[config.mk]
export PLATFORM = asap7
export DESIGN_NAME = text_memory_loader
export DESIGN_NICKNAME = d
export VERILOG_FILES = /design/src/rtl/text_memory_loader.sv
export SDC_FILE = /design/constraint.sdc
export NUM_CORES = 1
export LEC_CHECK = 0
export BUFFER_PORTS_ARGS = -buffer_cell BUFx2_ASAP7_75t_R
export CELL_PAD_IN_SITES_DETAIL_PLACEMENT = 1
export CELL_PAD_IN_SITES_GLOBAL_PLACEMENT = 1
export CORE_MARGIN = 2
export CORE_UTILIZATION = 50
export CORNER = BC
export DETAILED_ROUTE_END_ITERATION = 7
export HOLD_SLACK_MARGIN = 10.0
export PLACE_DENSITY = 0.85
export SLEW_MARGIN = 30
export SYNTH_ARGS = -nofsm -noshare
export SYNTH_HDL_FRONTEND = slang
export SYNTH_SLANG_ARGS = --single-unit
[constraint.sdc]
# times in ps, capacitances in fF
create_clock -name clock -period 480 [get_ports clock]
set_input_delay 0 -clock clock [delete_from_list [all_inputs] [get_ports clock]]
set_output_delay 0 -clock clock [all_outputs]
set_load 2 [all_outputs]
[src/rtl/text_memory_loader.sv]
// text_memory_loader: receives a little-endian byte stream (word count N, then N words)
// and writes each assembled 32-bit word into the text memory write port.
// busy holds the core in reset for the whole load session.
module text_memory_loader #(
  parameter int ADDR_WIDTH = 14,
  parameter int TEXT_WORDS = 16384
) (
  input  logic                  clock,
  input  logic                  reset,
  input  logic                  start,
  input  logic [7:0]            in_data,
  input  logic                  in_valid,
  output logic                  in_ready,
  output logic [ADDR_WIDTH-1:0] mem_address,
  output logic [31:0]           mem_wdata,
  output logic                  mem_wren,
  output logic                  busy,
  output logic                  done,
  output logic                  error,
  output logic [ADDR_WIDTH:0]   words_loaded
);

  localparam int CNT_WIDTH = ADDR_WIDTH + 1;

  localparam logic [31:0] MAX_WORDS = 32'(TEXT_WORDS);

  localparam logic [2:0] ST_IDLE  = 3'd0;
  localparam logic [2:0] ST_LEN   = 3'd1;
  localparam logic [2:0] ST_DATA  = 3'd2;
  localparam logic [2:0] ST_WRITE = 3'd3;
  localparam logic [2:0] ST_DONE  = 3'd4;
  localparam logic [2:0] ST_ERR   = 3'd5;

  logic [2:0]            state_q,        state_d;
  logic [1:0]            byte_cnt_q,     byte_cnt_d;
  logic [31:0]           len_q,          len_d;
  logic [31:0]           word_q,         word_d;
  logic [CNT_WIDTH-1:0]  words_loaded_q, words_loaded_d;
  logic [ADDR_WIDTH-1:0] mem_address_q,  mem_address_d;
  logic [31:0]           mem_wdata_q,    mem_wdata_d;
  logic                  error_q,        error_d;

  logic                  ready;
  logic                  transfer;
  logic                  last_byte;
  logic [31:0]           len_next;
  logic [31:0]           word_next;
  logic [CNT_WIDTH-1:0]  count_inc;
  logic [31:0]           count_inc_ext;

  // Handshake and shift-in helpers; bytes enter at the top so byte0 ends up in [7:0].
  always_comb begin
    ready         = (state_q == ST_LEN) || (state_q == ST_DATA);
    transfer      = in_valid && ready;
    last_byte     = (byte_cnt_q == 2'd3);
    len_next      = {in_data, len_q[31:8]};
    word_next     = {in_data, word_q[31:8]};
    count_inc     = words_loaded_q + {{(CNT_WIDTH-1){1'b0}}, 1'b1};
    count_inc_ext = 32'(count_inc);
  end

  // Next-state logic for the load session FSM and its datapath registers.
  always_comb begin
    state_d        = state_q;
    byte_cnt_d     = byte_cnt_q;
    len_d          = len_q;
    word_d         = word_q;
    words_loaded_d = words_loaded_q;
    mem_address_d  = mem_address_q;
    mem_wdata_d    = mem_wdata_q;
    error_d        = error_q;

    case (state_q)
      ST_IDLE: begin
        if (start) begin
          error_d        = 1'b0;
          words_loaded_d = '0;
          byte_cnt_d     = 2'd0;
          len_d          = 32'd0;
          state_d        = ST_LEN;
        end
      end

      ST_LEN: begin
        if (transfer) begin
          len_d      = len_next;
          byte_cnt_d = byte_cnt_q + 2'd1;
          if (last_byte) begin
            if (len_next == 32'd0) begin
              state_d = ST_DONE;
            end else if (len_next > MAX_WORDS) begin
              state_d = ST_ERR;
            end else begin
              state_d = ST_DATA;
            end
          end
        end
      end

      ST_DATA: begin
        if (transfer) begin
          word_d     = word_next;
          byte_cnt_d = byte_cnt_q + 2'd1;
          if (last_byte) begin
            mem_address_d = words_loaded_q[ADDR_WIDTH-1:0];
            mem_wdata_d   = word_next;
            state_d       = ST_WRITE;
          end
        end
      end

      ST_WRITE: begin
        words_loaded_d = count_inc;
        if (count_inc_ext == len_q) begin
          state_d = ST_DONE;
        end else begin
          state_d = ST_DATA;
        end
      end

      ST_DONE: begin
        state_d = ST_IDLE;
      end

      ST_ERR: begin
        error_d = 1'b1;
        state_d = ST_IDLE;
      end

      default: begin
        state_d = ST_IDLE;
      end
    endcase
  end

  // State and datapath registers; reset aborts any session in progress.
  always_ff @(posedge clock) begin
    if (reset) begin
      state_q        <= ST_IDLE;
      byte_cnt_q     <= 2'd0;
      len_q          <= 32'd0;
      word_q         <= 32'd0;
      words_loaded_q <= '0;
      mem_address_q  <= '0;
      mem_wdata_q    <= 32'd0;
      error_q        <= 1'b0;
    end else begin
      state_q        <= state_d;
      byte_cnt_q     <= byte_cnt_d;
      len_q          <= len_d;
      word_q         <= word_d;
      words_loaded_q <= words_loaded_d;
      mem_address_q  <= mem_address_d;
      mem_wdata_q    <= mem_wdata_d;
      error_q        <= error_d;
    end
  end

  // Outputs are decoded from the registered state, so they are glitch-free for one full cycle.
  always_comb begin
    in_ready     = ready;
    mem_wren     = (state_q == ST_WRITE);
    busy         = (state_q != ST_IDLE);
    done         = (state_q == ST_DONE);
    error        = error_q;
    mem_address  = mem_address_q;
    mem_wdata    = mem_wdata_q;
    words_loaded = words_loaded_q;
  end

endmodule

[asap7_excerpts/config.mk]
# Excerpt of asap7/config.mk
# A value set with ?= is a default, which the design's own settings replace.
export DONT_USE_CELLS          = *x1p*_ASAP7* *xp*_ASAP7*
export DONT_USE_CELLS          += SDF* ICG*
export IO_PLACER_H             ?= M4
export IO_PLACER_V             ?= M5
export MIN_ROUTING_LAYER       ?= M2
export MIN_CLK_ROUTING_LAYER   ?= M4
export MAX_ROUTING_LAYER       ?= M7
[asap7_excerpts/tech.lef]
# Excerpt of asap7/lef/asap7_tech_1x_201209.lef
LAYER M1
  TYPE ROUTING ;
  DIRECTION VERTICAL ;
  PITCH 0.036 ;
  WIDTH 0.018 ;
END M1
LAYER M2
  TYPE ROUTING ;
  DIRECTION HORIZONTAL ;
  WIDTH 0.018 ;
  PITCH 0.045 0.036 ;
END M2
LAYER M3
  TYPE ROUTING ;
  DIRECTION VERTICAL ;
  PITCH 0.036 ;
  WIDTH 0.018 ;
END M3
LAYER M4
  TYPE ROUTING ;
  DIRECTION HORIZONTAL ;
  PITCH 0.048 ;
  WIDTH 0.024 ;
END M4
LAYER M5
  TYPE ROUTING ;
  DIRECTION VERTICAL ;
  PITCH 0.048 ;
  WIDTH 0.024 ;
END M5
LAYER M6
  TYPE ROUTING ;
  DIRECTION HORIZONTAL ;
  PITCH 0.064 ;
  WIDTH 0.032 ;
END M6
LAYER M7
  TYPE ROUTING ;
  DIRECTION VERTICAL ;
  PITCH 0.064 ;
  WIDTH 0.032 ;
  TYPE ROUTING ;
  DIRECTION VERTICAL ;
END M7
# Excerpt of asap7/lef/asap7sc7p5t_28_R_1x_220121a.lef
SITE asap7sc7p5t
  CLASS CORE ;
  SIZE 0.054 BY 0.270 ;
END asap7sc7p5t
[asap7_excerpts/setRC.tcl]
# Excerpt of asap7/setRC.tcl
# kohm/um and fF/um, for estimates until the routed wires are extracted.
set_layer_rc -layer M2 -resistance 4.62311E-02 -capacitance 1.84542E-01
set_layer_rc -layer M3 -resistance 3.63251E-02 -capacitance 1.53955E-01
set_layer_rc -layer M4 -resistance 2.03083E-02 -capacitance 1.89434E-01
set_layer_rc -layer M5 -resistance 1.93005E-02 -capacitance 1.71593E-01
set_layer_rc -layer M6 -resistance 1.18619E-02 -capacitance 1.76146E-01
set_layer_rc -layer M7 -resistance 1.25311E-02 -capacitance 1.47030E-01
set_wire_rc -signal -resistance 3.23151E-02 -capacitance 1.73323E-01
set_wire_rc -clock -resistance 5.13971E-02 -capacitance 1.44549E-01
[asap7_excerpts/cells.lib]
/* An excerpt, not the whole library; the values are those that the flow read. It holds, for a
   selection of cell families, the type with the most total area after synthesis of run 1. Some
   cells of the worst setup path after layout of run 1 are included. Some of that path's arcs have
   their delay table, with only the index points near the path's slews and loads. Of an arc's
   conditions, only those that set its delay on the path are kept. Further tables are examples, with
   their first few index points only. All files have the units and conditions of the first.
   Everything else is left out. */
/* asap7/lib/NLDM/asap7sc7p5t_AO_RVT_FF_nldm_211120.lib.gz */
library (asap7sc7p5t_AO_RVT_FF_nldm_211120) {
  delay_model : table_lookup;
  capacitive_load_unit (1,ff);
  leakage_power_unit : "1pW";
  time_unit : "1ps";
  voltage_unit : "1V";
  nom_temperature : 0;
  nom_voltage : 0.77;
  operating_conditions (PVT_0P77V_0C) {
    process : 1;
    temperature : 0;
    voltage : 0.77;
  }
  lu_table_template (delay_template_7x7_x1) {
    variable_1 : input_net_transition;
    variable_2 : total_output_net_capacitance;
  }
  cell (AO21x1_ASAP7_75t_R) {
    area : 0.08748;
    leakage_power () {
      value : 82.0151;
    }
    pin (Y) {
      direction : output;
      function : "(A1 * A2) + (B)";
      max_capacitance : 46.08;
      timing () {
        related_pin : "B";
        timing_sense : positive_unate;
        timing_type : combinational;
        when : "(!A1 * A2)";
        cell_fall (delay_template_7x7_x1) {
          index_1 ("10, 20, 40");
          index_2 ("0.72, 1.44");
          values ( \
            "16.1007, 18.2854", \
            "18.1893, 20.3957", \
            "21.4145, 23.7052" \
          );
        }
      }
    }
    pin (A1) {
      direction : input;
      capacitance : 0.620008;
    }
    pin (A2) {
      direction : input;
      capacitance : 0.634173;
    }
    pin (B) {
      direction : input;
      capacitance : 0.634463;
    }
  }
}
/* asap7/lib/NLDM/asap7sc7p5t_INVBUF_RVT_FF_nldm_220122.lib.gz */
library (asap7sc7p5t_INVBUF_RVT_FF_nldm_211120) {
  lu_table_template (delay_template_7x7_x1) {
    variable_1 : input_net_transition;
    variable_2 : total_output_net_capacitance;
  }
  cell (INVx1_ASAP7_75t_R) {
    area : 0.04374;
    leakage_power () {
      value : 32.6162;
    }
    pin (Y) {
      direction : output;
      function : "!A";
      max_capacitance : 46.08;
      timing () {
        related_pin : "A";
        timing_sense : negative_unate;
        timing_type : combinational;
        cell_fall (delay_template_7x7_x1) {
          index_1 ("20, 40, 80");
          index_2 ("1.44, 2.88");
          values ( \
            "10.1602, 14.3589", \
            "13.0167, 18.6943", \
            "16.525, 24.021" \
          );
        }
      }
    }
    pin (A) {
      direction : input;
      capacitance : 0.683716;
    }
  }
}
/* asap7/lib/NLDM/asap7sc7p5t_OA_RVT_FF_nldm_211120.lib.gz */
library (asap7sc7p5t_OA_RVT_FF_nldm_211120) {
  lu_table_template (delay_template_7x7_x1) {
    variable_1 : input_net_transition;
    variable_2 : total_output_net_capacitance;
  }
  power_lut_template (power_template_7x7_x1) {
    variable_1 : input_transition_time;
    variable_2 : total_output_net_capacitance;
  }
  cell (OA211x2_ASAP7_75t_R) {
    area : 0.11664;
    leakage_power () {
      value : 109.87;
    }
    pin (Y) {
      direction : output;
      function : "(A1 * B * C) + (A2 * B * C)";
      max_capacitance : 92.16;
      timing () {
        related_pin : "A2";
        timing_sense : positive_unate;
        timing_type : combinational;
        cell_fall (delay_template_7x7_x1) {
          index_1 ("5, 10");
          index_2 ("1.44, 2.88, 5.76");
          values ( \
            "22.2619, 25.0591, 29.6048", \
            "23.5575, 26.3436, 30.8953" \
          );
        }
      }
      internal_power () {
        related_pin : "C";
        when : "(!A1 * A2 * B)";
        rise_power (power_template_7x7_x1) {
          index_1 ("5, 10, 20");
          index_2 ("1.44, 2.88");
          values ( \
            "0.241871, 0.248194", \
            "0.239628, 0.245737", \
            "0.236844, 0.242005" \
          );
        }
      }
    }
    pin (A1) {
      direction : input;
      capacitance : 0.541166;
    }
    pin (A2) {
      direction : input;
      capacitance : 0.570419;
    }
    pin (B) {
      direction : input;
      capacitance : 0.437017;
    }
    pin (C) {
      direction : input;
      capacitance : 0.447261;
    }
  }
}
/* asap7/lib/NLDM/asap7sc7p5t_SIMPLE_RVT_FF_nldm_211120.lib.gz */
library (asap7sc7p5t_SIMPLE_RVT_FF_nldm_250407) {
  lu_table_template (delay_template_7x7) {
    variable_1 : input_net_transition;
    variable_2 : total_output_net_capacitance;
  }
  cell (OR3x1_ASAP7_75t_R) {
    area : 0.08748;
    cell_leakage_power : 72.8067;
    leakage_power () {
      value : 72.8067;
    }
    pin (Y) {
      direction : output;
      function : "(A) + (B) + (C)";
      max_capacitance : 46.08;
      timing () {
        related_pin : "A";
        timing_sense : positive_unate;
        timing_type : combinational;
        cell_fall (delay_template_7x7) {
          index_1 ("20, 40, 80");
          index_2 ("5.76, 11.52, 23.04");
          values ( \
            "36.2849, 49.9621, 76.7037", \
            "41.0852, 54.8386, 81.5859", \
            "47.8224, 61.7935, 88.764" \
          );
        }
      }
    }
    pin (A) {
      direction : input;
      capacitance : 0.653695;
    }
    pin (B) {
      direction : input;
      capacitance : 0.613187;
    }
    pin (C) {
      direction : input;
      capacitance : 0.646268;
    }
  }
}
/* asap7/lib/NLDM/asap7sc7p5t_SEQ_RVT_FF_nldm_220123.lib */
library (asap7sc7p5t_SEQ_RVT_FF_nldm_220123) {
  lu_table_template (delay_template_7x7) {
    variable_1 : input_net_transition;
    variable_2 : total_output_net_capacitance;
  }
  power_lut_template (passive_power_template_7x1) {
    variable_1 : input_transition_time;
  }
  cell (DFFHQNx1_ASAP7_75t_R) {
    area : 0.2916;
    leakage_power () {
      value : 150.698;
    }
    pin (QN) {
      direction : output;
      function : "IQN";
      max_capacitance : 46.08;
      timing () {
        related_pin : "CLK";
        timing_sense : non_unate;
        timing_type : rising_edge;
        cell_rise (delay_template_7x7) {
          index_1 ("10, 20");
          index_2 ("5.76, 11.52, 23.04");
          values ( \
            "53.2093, 69.1807, 99.5755", \
            "55.7888, 71.7458, 102.15" \
          );
        }
      }
    }
    pin (CLK) {
      direction : input;
      capacitance : 0.52201;
      internal_power () {
        when : "(!D * !QN)";
        fall_power (passive_power_template_7x1) {
          index_1 ("5, 10, 20");
          values ( \
            "0.729938, 0.724046, 0.718802" \
          );
        }
      }
    }
    pin (D) {
      direction : input;
      capacitance : 0.62135;
    }
    ff (IQN,IQNN) {
      clocked_on : "CLK";
      next_state : "!D";
    }
  }
}
[Word-level counts from Yosys, hierarchy flattened]
Index checks and enable logic that the tools add are counted.
Storage, ports and cells
  bits in latches: 0
  register bits after elaboration: 131
  bits in read-only memories: 0
  input port bits: 12
  logic and storage cells: 60
  memories: 0
  output and inout port bits: 66
  RAM bits: 0
Cells by class
  magnitude comparators: 1
  reduce and logical (&&, ||, !) cells: 17
  multipliers: 0
  shift operators: 0
  $add $sub $neg: 2
  mux-type cells: 19
  divide/modulo/power cells: 0
  bitwise logic cells: 0
  equal/unequal tests: 13
Operators by type and width (count)
  32-bit two-way mux: 2
  32-bit case mux with 2 select lines: 1
  15-bit by 32-bit equality test with 1-bit output: 1
  32-bit by 15-bit > comparator with 1-bit output (second input constant): 1
  32-bit zero test: 1
  15-bit case mux with 2 select lines: 1
  3-bit two-way mux: 8
  15-bit by 1-bit adder with 15-bit output (second input constant): 1
  15-bit two-way mux: 1
  3-bit case mux with 4 select lines: 1
  2-bit != test (second input constant): 5
  3-bit AND reduction: 3
  2-bit nonzero test: 4
  3-bit by 2-bit equality test with 1-bit output (second input constant): 2
  3-bit equality test (second input constant): 2
  2-bit AND reduction: 3
  5-bit AND reduction: 1
  2-bit two-way mux: 2
  2-bit case mux with 2 select lines: 1
  3-bit by 1-bit equality test with 1-bit output (second input constant): 1
  3-bit zero test: 1
  3-bit nonzero test: 1
  2-bit by 1-bit adder with 2-bit output (second input constant): 1
  2-bit equality test (second input constant): 1
  6 further kinds: 6

[Logic depth before layout (Yosys ltp)]
Gate-level depths: netlist of run 1.
  depth in word-level cells: 6
  depth in mapped cells: 9
  mapped depth without buffers: 7

[Worst setup path after synthesis of run 1]
Ideal clock, no wire load.
  path type: register to register
  start point: reg words_loaded_q[4] (netlist: words_loaded[4])
  end point: reg state_q[1]
  buffers on the path: 2
  setup slack: 222.0 ps
  clock period less this slack: 258.0 ps
  arrival time: 247.9 ps
  stages on the path, launching flop included: 9
  library setup time: 10.1 ps
  required time: 469.9 ps
  cell sequence: DFFHQNx1 > BUFx6f > OR5x1 > BUFx6f > OA211x2 > OR5x1 > OR5x1 > OR5x1 > OA211x2
Between the ends
  longest elaborated chain between the ends: 4
RTL lines
  start, declared: line 38  | logic [CNT_WIDTH-1:0] words_loaded_q, words_loaded_d;
  start signal, assigned: line 152  | words_loaded_q <= words_loaded_d;
  15-bit by 1-bit adder with 15-bit output: line 58  | count_inc = words_loaded_q + {{(CNT_WIDTH-1){1'b0}}, 1'b1};
  15-bit by 32-bit equality test with 1-bit output: line 114  | if (count_inc_ext == len_q) begin
  3-bit two-way mux: line 114
  3-bit case mux with 4 select lines: line 73  | case (state_q)
  end signal, assigned: line 148  | state_q <= state_d;
  end, declared: line 34  | logic [2:0] state_q, state_d;
Every way passes these cells.
A chain may end at the register's enable or synchronous reset.

[Worst setup path after layout of run 1]
  start point: reg state_q[2]
  end point: reg words_loaded_q[5] (netlist: words_loaded[5])
Between the ends
  longest elaborated chain between the ends: 3
  elaborated cells between the ends (all ways): 6
  classes of those cells: eq/ne (2); mux (1); reduce/logical (3)
RTL lines (line)
  3-bit by 2-bit equality test with 1-bit output / 3-bit zero test (equally long branches): 73
  2-bit nonzero test (no line) / 2-bit != test (equally long branches)
  2-bit AND reduction (no line)
Parallel ways exist; a longest one is shown, timed or not.

[Use of the excerpt's cells after synthesis of run 1]
Cells by type
  DFFHQNx1: count 123, area 35.867 um2
  OA211x2: count 74, area 8.631 um2
  AO21x1: count 56, area 4.899 um2
  INVx1: count 112, area 4.899 um2
  OR3x1: count 50, area 4.374 um2
  types not in the excerpt (26): count 296, area 29.641 um2
  total: count 711, area 88.311 um2

[Cell delays on the worst setup path of the routed design of run 1]
Loads are pin plus wire capacitance. Wire resistance can move a delay away from a plain table lookup.
Launch
  path type: register to register
  clock arrival at the launching flip-flop: 60.7 ps
Arc by arc
  DFFHQNx1: arc CLK -> QN, edge in and out rise -> rise, wire delay to the input 0.0 ps, input transition 11.1 ps, fanout 10, output load 7.71 fF, arc delay 58.6 ps
  INVx1: arc A -> Y, edge in and out rise -> fall, wire delay to the input 0.7 ps, input transition 54.9 ps, fanout 3, output load 2.20 fF, arc delay 17.6 ps
  OR3x1: arc A -> Y, edge in and out fall -> fall, wire delay to the input 0.1 ps, input transition 23.1 ps, fanout 15, output load 12.72 fF, arc delay 52.0 ps
  INVx1: arc A -> Y, edge in and out fall -> rise, wire delay to the input 1.7 ps, input transition 71.7 ps, fanout 15, output load 14.58 fF, arc delay 63.4 ps
  OR2x2: arc A -> Y, edge in and out rise -> rise, wire delay to the input 4.1 ps, input transition 101.2 ps, fanout 12, output load 11.40 fF, arc delay 44.8 ps
  INVx1: arc A -> Y, edge in and out rise -> fall, wire delay to the input 1.2 ps, input transition 39.7 ps, fanout 2, output load 1.46 fF, arc delay 13.0 ps
  AO21x1: arc B -> Y, edge in and out fall -> fall, wire delay to the input 0.1 ps, input transition 16.2 ps, fanout 1, output load 0.72 fF, arc delay 17.4 ps
  OA211x2: arc A2 -> Y, edge in and out fall -> fall, wire delay to the input 0.1 ps, input transition 9.0 ps, fanout 1, output load 0.78 fF, arc delay 22.0 ps
End of the path
  arrival time: 357.4 ps
  required time: 537.9 ps
  setup slack: 180.5 ps

==> results of run 1 <==
## Yosys cell counts (all sizes together) (8+ instances only)
cell type,instances,area share [%]
OR3,50,5.0
AOI21,11,1.5
DFFHQN,123,41
AND4,13,1.5
NAND2,34,3.4
XOR2,8,1.5
NOR2,47,4.7
INV,112,5.5
AO21,56,5.5
OA21,46,5.3
OA211,74,9.8
OR4,9,1.0
BUF,60,5.4
AND3,14,1.4
XNOR2,15,2.7
## metrics by stage
stage | util [%] | power (mW) | cells | area, µm² | setup WS [ps]
after global routing | 59.8 | 1.32 | 912 | 103 | 168
final | 59.8 | 1.29 | 912 | 103 | 180
after global placement | 53.9 | 0.757 | 828 | 92.4 | 183
after detailed placement | 54.0 | 0.767 | 829 | 92.5 | 180
after CTS | 59.8 | 1.29 | 912 | 102 | 184
after floorplan | - | 0.741 | 711 | 88.3 | 222
## registers in the layout, indices dropped and copies added (netlist names)
name          count
byte_cnt_q        2
error             1
len_q            32
mem_address      14
mem_wdata        32
state_q           3
word_q           24
words_loaded     15
## cell families (layout without fill, tap and decap cells)
family                 count (synthesis)  count (layout)  share of synthesized area (%)
AO/OA/AOI/OAI                        198             198                           23.9
AND/OR/NAND/NOR                      195             195                           20.4
flip-flops                           123             123                           40.6
buffers and inverters                172             277                           10.9
XOR/XNOR                              23              23                           4.19
## worst max-delay path, delay by kind of cell, from the launching register on
family | cells | cell delay [ps]
and+or+nand+nor | 2 | 97
buffers and inverters | 3 | 94
DFF | 1 | 59
AOI/OAI and AO/OA | 2 | 39
## layer usage
layer	GRT usage [%]	wire length, µm	up-vias
M1	-	-	2576
M2	18.6	832	3730
M3	17.7	1070	334
M4	3.16	184	63
M5	2.34	55	0
M6	0	0	0
M7	0	0	-
## where the power goes
group | switching (mW) | total, mW | internal, mW | leakage, nW
Sequential | 0.0261 | 0.457 | 0.430 | 20.3
Clock | 0.173 | 0.521 | 0.349 | 5.91
Combinational | 0.188 | 0.317 | 0.129 | 45.0
## layout make-up
cell class                      instances  area (µm²)
Clock buffer                           28        5.92
Clock inverter                          4       0.350
Fill cell                            1292        68.9
Inverter                              112        4.90
Multi-Input combinational cell        416        42.8
Sequential cell                       123        35.9
Tap cell                               96        2.80
Timing Repair Buffer                  133        9.89
## worst min path at each step
stage	to	slack (ps)
2_1_floorplan	state_q[2]	7
3_3_place_gp	mem_wdata[31]	24
3_5_place_dp	mem_wdata[31]	24
4_1_cts	state_q[0]	12
5_1_grt	state_q[0]	14
6_report	state_q[0]	15
## timing repair
action | 4_1_cts | 5_1_grt
hold buffers | 51 | 0
gates resized for setup | 0 | 0
endpoints found under the hold margin | 66 | 0
==> qor.txt, run 1 <==
run status - finished clean
Final TNS setup - 0 ps
total of max-cap violations - 0
crit path cell chain - INVx1 > OR3x1 > INVx1 > OR2x2 > INVx1 > AO21x1 > OA211x2
WL per Instance - 2.35 µm
Warnings, synthesis - 1
cell mode on critical path - INVx1
period utilization - 62.4%
worst hold start - in_valid
measured slew at the worst slew-check pin - 189 ps
Leak - 71.1 nW
Register-to-Register Setup Slack - 180 ps
clock latency on the worst-skew pair - 63 ps
Avg Cell Area, Syn - 0.124 µm²
R2R depth - 7
Worst Hold Slack - 14.5 ps
diode count - 0
post-DP HPWL - 1350 µm
H-tree levels - 4
Antenna Violating Nets Remaining - 0
largest net degree at the start of global routing - 65
critical path capture point type - flip-flop
post-synthesis cell type count - 31
Crit-path slowest cell - INVx1
die height - 17.3 µm
Starting Density - 51.5%
worst setup path end - words_loaded[5]
Most used DFF post-synth - DFFHQNx1
Reg clk slew, reported paths - 11 ps
Worst Skew - 4.43 ps
first-pass GRT wire length - 3340 µm
HP Class - in2reg
# setup viols final - 0
NumNets Final - 815
Via density - 7.35
CTS tree - done
post-synthesis cell count - 711
commonest non-fill, non-tap cell in the layout - BUFx2
share of cells above drive strength 1 - 39.7%
vias in the first global route - 6,330
total setup buffers inserted after CTS - 0
worst stage delay on the critical path - 63 ps
Tmin final - 300 ps
Area growth syn-to-layout - 16.1%
Fin. Hold Viols - 0
Crit Reg-Reg Endpoint - words_loaded[5]
die area - 299 µm²
Overflow after GRT - 0
Worst EP required - 538 ps
relative max-transition margin - 41.1%
DRC - 0
DR vias - 6,703
hold depth - 6
Total Wirelength - 2150 µm
sequential fraction of the synthesis area - 40.6%
CTS Sinks - 123
Initial DRC Count - 230
Final Max Tran Viols - 0
Synth Register Bits - 123
CP startpoint - state_q[2]
CP arrival - 357 ps
RSZ-0062 raised after global routing - no
Clock Root Buffer - BUFx4
Cell Pwr Density - 12,600 nW/µm²
Reg2Reg Launch Point - state_q[2]
asr flop ratio synth - 0%
Mapped Nets - 723
# port buffers - 77
Placer Congestion - 0.571
commonest non-fill, non-tap cells in the layout - BUFx2 (129), DFFHQNx1 (123), INVx1 (112)
Tot GR Track Use - 8.62%
die width - 17.3 µm
row count - 48
synthesized area - 88.3 µm²
IO Count - 78
peak supply drop - 3.45 mV
TritonCTS buffer count - 17
Setup CP Type - reg2reg
Bufs on Longest Clock Path - 2
crit-path max FO - 15
Startpoint Class - flip-flop
Detailed Routing Iterations Pass 1 - 4
Fmax - 3340 MHz
Core Area - 171 µm²
Note: power is estimated with default switching activity, not from simulation.
==> inputs of run 2 (changes only) <==
--- a/config.mk
+++ b/config.mk
@@ -5,15 +5,16 @@
 export SDC_FILE = /design/constraint.sdc
 export NUM_CORES = 1
 export LEC_CHECK = 0
+export ABC_AREA = 1
 export BUFFER_PORTS_ARGS = -buffer_cell BUFx2_ASAP7_75t_R
 export CELL_PAD_IN_SITES_DETAIL_PLACEMENT = 1
 export CELL_PAD_IN_SITES_GLOBAL_PLACEMENT = 1
 export CORE_MARGIN = 2
-export CORE_UTILIZATION = 50
+export CORE_UTILIZATION = 42
 export CORNER = BC
 export DETAILED_ROUTE_END_ITERATION = 7
 export HOLD_SLACK_MARGIN = 10.0
-export PLACE_DENSITY = 0.85
+export PLACE_DENSITY = 0.76
 export SLEW_MARGIN = 30
 export SYNTH_ARGS = -nofsm -noshare
 export SYNTH_HDL_FRONTEND = slang
==> constraint.sdc (replaced) <==
# times in ps, capacitances in fF
create_clock -name clock -period 265 [get_ports clock]
set_input_delay 0 -clock clock [delete_from_list [all_inputs] [get_ports clock]]
set_output_delay 0 -clock clock [all_outputs]
set_load 2 [all_outputs]
==> qor.txt, run 2 <==
Final TNS setup - 0 ps
Most used DFF post-synth - DFFHQNx1
Fillers - 1,378
largest net degree at the start of global routing - 45
Leak - 71.5 nW
relative max-transition margin - 60.2%
Worst Hold Slack - 14.7 ps
Mapped Nets - 705
Worst EP required - 317 ps
Worst Skew - 3.58 ps
commonest non-fill, non-tap cell in the layout - INVx1
clock latency on the worst-skew pair - 62 ps
Tmin final - 236 ps
Inst Count DP - 848
Pwr Total - 2.87 mW
Bufs on Longest Clock Path - 2
most common cell in the netlist - INVx1
Starting Density - 43.0%
CTS Sinks - 123
first-pass GRT wire length - 3010 µm
run status - finished clean
Final Max Tran Viols - 0
CTS tree - done
Total Wirelength - 1890 µm
# setup viols final - 0
Initial DRC Count - 101
final worst slack - 28.9 ps
row count - 52
TritonCTS buffer count - 17
commonest cells in the netlist - INVx1 (144), OA21x2 (131), DFFHQNx1 (123)
sequential fraction of the synthesis area - 41.6%
cell taking the most area after synthesis - DFFHQNx1
vias in the first global route - 5,899
largest cells by area after synthesis - DFFHQNx1 (42%), OA21x2 (16%), INVx1 (7.3%)
Core Area - 200 µm²
NumNets Final - 829
Fin. Hold Viols - 0
DR vias - 6,052
area of the multi-input gates - 41.0 µm²
top cell type's share of synthesized area - 41.6%
post-DP HPWL - 1340 µm
Setup CP Type - reg2reg
total of max-cap violations - 0
diode count - 0
WL per Instance - 2.02 µm
die height - 18.3 µm
die width - 18.3 µm
DRC - 0
crit-path max FO - 5
Avg Cell Area, Syn - 0.124 µm²
Antenna Violating Nets Remaining - 0
Synth Register Bits - 123
length of routed wiring on M2 - 811 µm
Clock Root Buffer - BUFx4
Area growth syn-to-layout - 21.2%
# port buffers - 77
H-tree levels - 4
Placer Congestion - 0.535
post-layout instance count excluding filler cells - 934
WL M4 - 114 µm
Detailed Routing Iterations Pass 1 - 3
commonest non-fill, non-tap cells in the layout - INVx1 (143), OA21x2 (131), BUFx2 (131)
measured slew at the worst slew-check pin - 127 ps
HP Class - in2reg
share of cells above drive strength 1 - 46.9%
Tot GR Track Use - 6.83%
M3 Routed Length - 926 µm
DP Worst Slack - 38.6 ps
Reg clk slew, reported paths - 12 ps
synthesized area - 86.1 µm²
RSZ-0062 raised after global routing - no
Via density - 6.48
period utilization - 89.1%
CP arrival - 288 ps
die area - 336 µm²
register area - 35.9 µm²
peak supply drop - 8.50 mV
Overflow after GRT - 0
asr flop ratio synth - 0%
Warnings, synthesis - 1
Startpoint Class - flip-flop
Register-to-Register Setup Slack - 29 ps
critical path capture point type - flip-flop
post-synthesis cell type count - 27
Cell Pwr Density - 27,500 nW/µm²
IO Count - 78
highest routed layer - M5
post-synthesis cell count - 693
Fmax - 4230 MHz
## run 2: cell types whose count changed after synthesis, moves of 18 or more
cell     change
OA21x2      +85
OR3x1       -50
OA211x2     -42
INVx1       +32
AND2x2      +20
BUFx2       -18
## run 2: cell type report
| type | count | share of cell area (%) |
|---|---|---|
| Clock buffer | 25 | 6.18 |
| Clock inverter | 7 | 0.977 |
| Sequential cell | 123 | 34.3 |
| Inverter | 147 | 6.21 |
| Timing Repair Buffer | 142 | 10.1 |
| Multi-Input combinational cell | 386 | 39.3 |
| Tap cell | 104 | 2.90 |
## run 2: path summary, 6_finish.rpt
path,start,endpoint,cells past startpoint
worst max-delay path,words_loaded[4],state_q[1],12
worst min-delay path,in_data[6],len_q[30],6
worst max register to register,words_loaded[4],state_q[1],12
worst min register to register,mem_wdata[29],mem_wdata[29],1
## run 2: critical path, stage by stage, from the launching register on
cell and delay (ps):
DFFHQNx1 49, NOR2x1 22, NAND2x1 19, NOR2x2 15
XOR2x2 29, XOR2x1 17, NOR2x1 9, NAND2x1 11
NOR2x1 12, INVx1 10, OAI21x1 8, AOI21x1 10
BUFx2 14
## run 2: repair_timing
| action | 4_1_cts | 5_1_grt |
|---|---|---|
| hold endpoints to repair | 58 | 0 |
| setup endpoints to repair | 0 | 0 |
| resized for setup | 0 | 0 |
| hold buffers | 54 | 0 |
| setup buffers | 0 | 0 |
## run 2: power by group
group	internal (mW)	switching, mW
clock	0.730	0.345
combinational	0.381	0.419
sequential	0.910	0.0826
## run 2: kinds of logic after synthesis
kind of cell / Yosys count / synth area share, %
flip-flops: 123 / 41.6
AND/OR/NAND/NOR: 125 / 14.1
buffers and inverters: 184 / 10.8
AO/OA/AOI/OAI: 241 / 29.6
XOR/XNOR: 20 / 3.88
## run 2: routing by layer
metal / vias up / GRT usage, %
M2: 3309 / 15.9
M6: 0 / 0
M1: 2461 / -
M4: 55 / 2.03
M5: 0 / 1.67
M7: - / 0
M3: 227 / 13.6
## run 2: stage by stage
step / utilization, % / instance area, µm²
finish: 52.2 / 104
global route: 52.2 / 104
CTS: 52.2 / 104
detailed placement: 46.5 / 93.0
global placement: 46.5 / 93.0
floorplan: - / 86.1
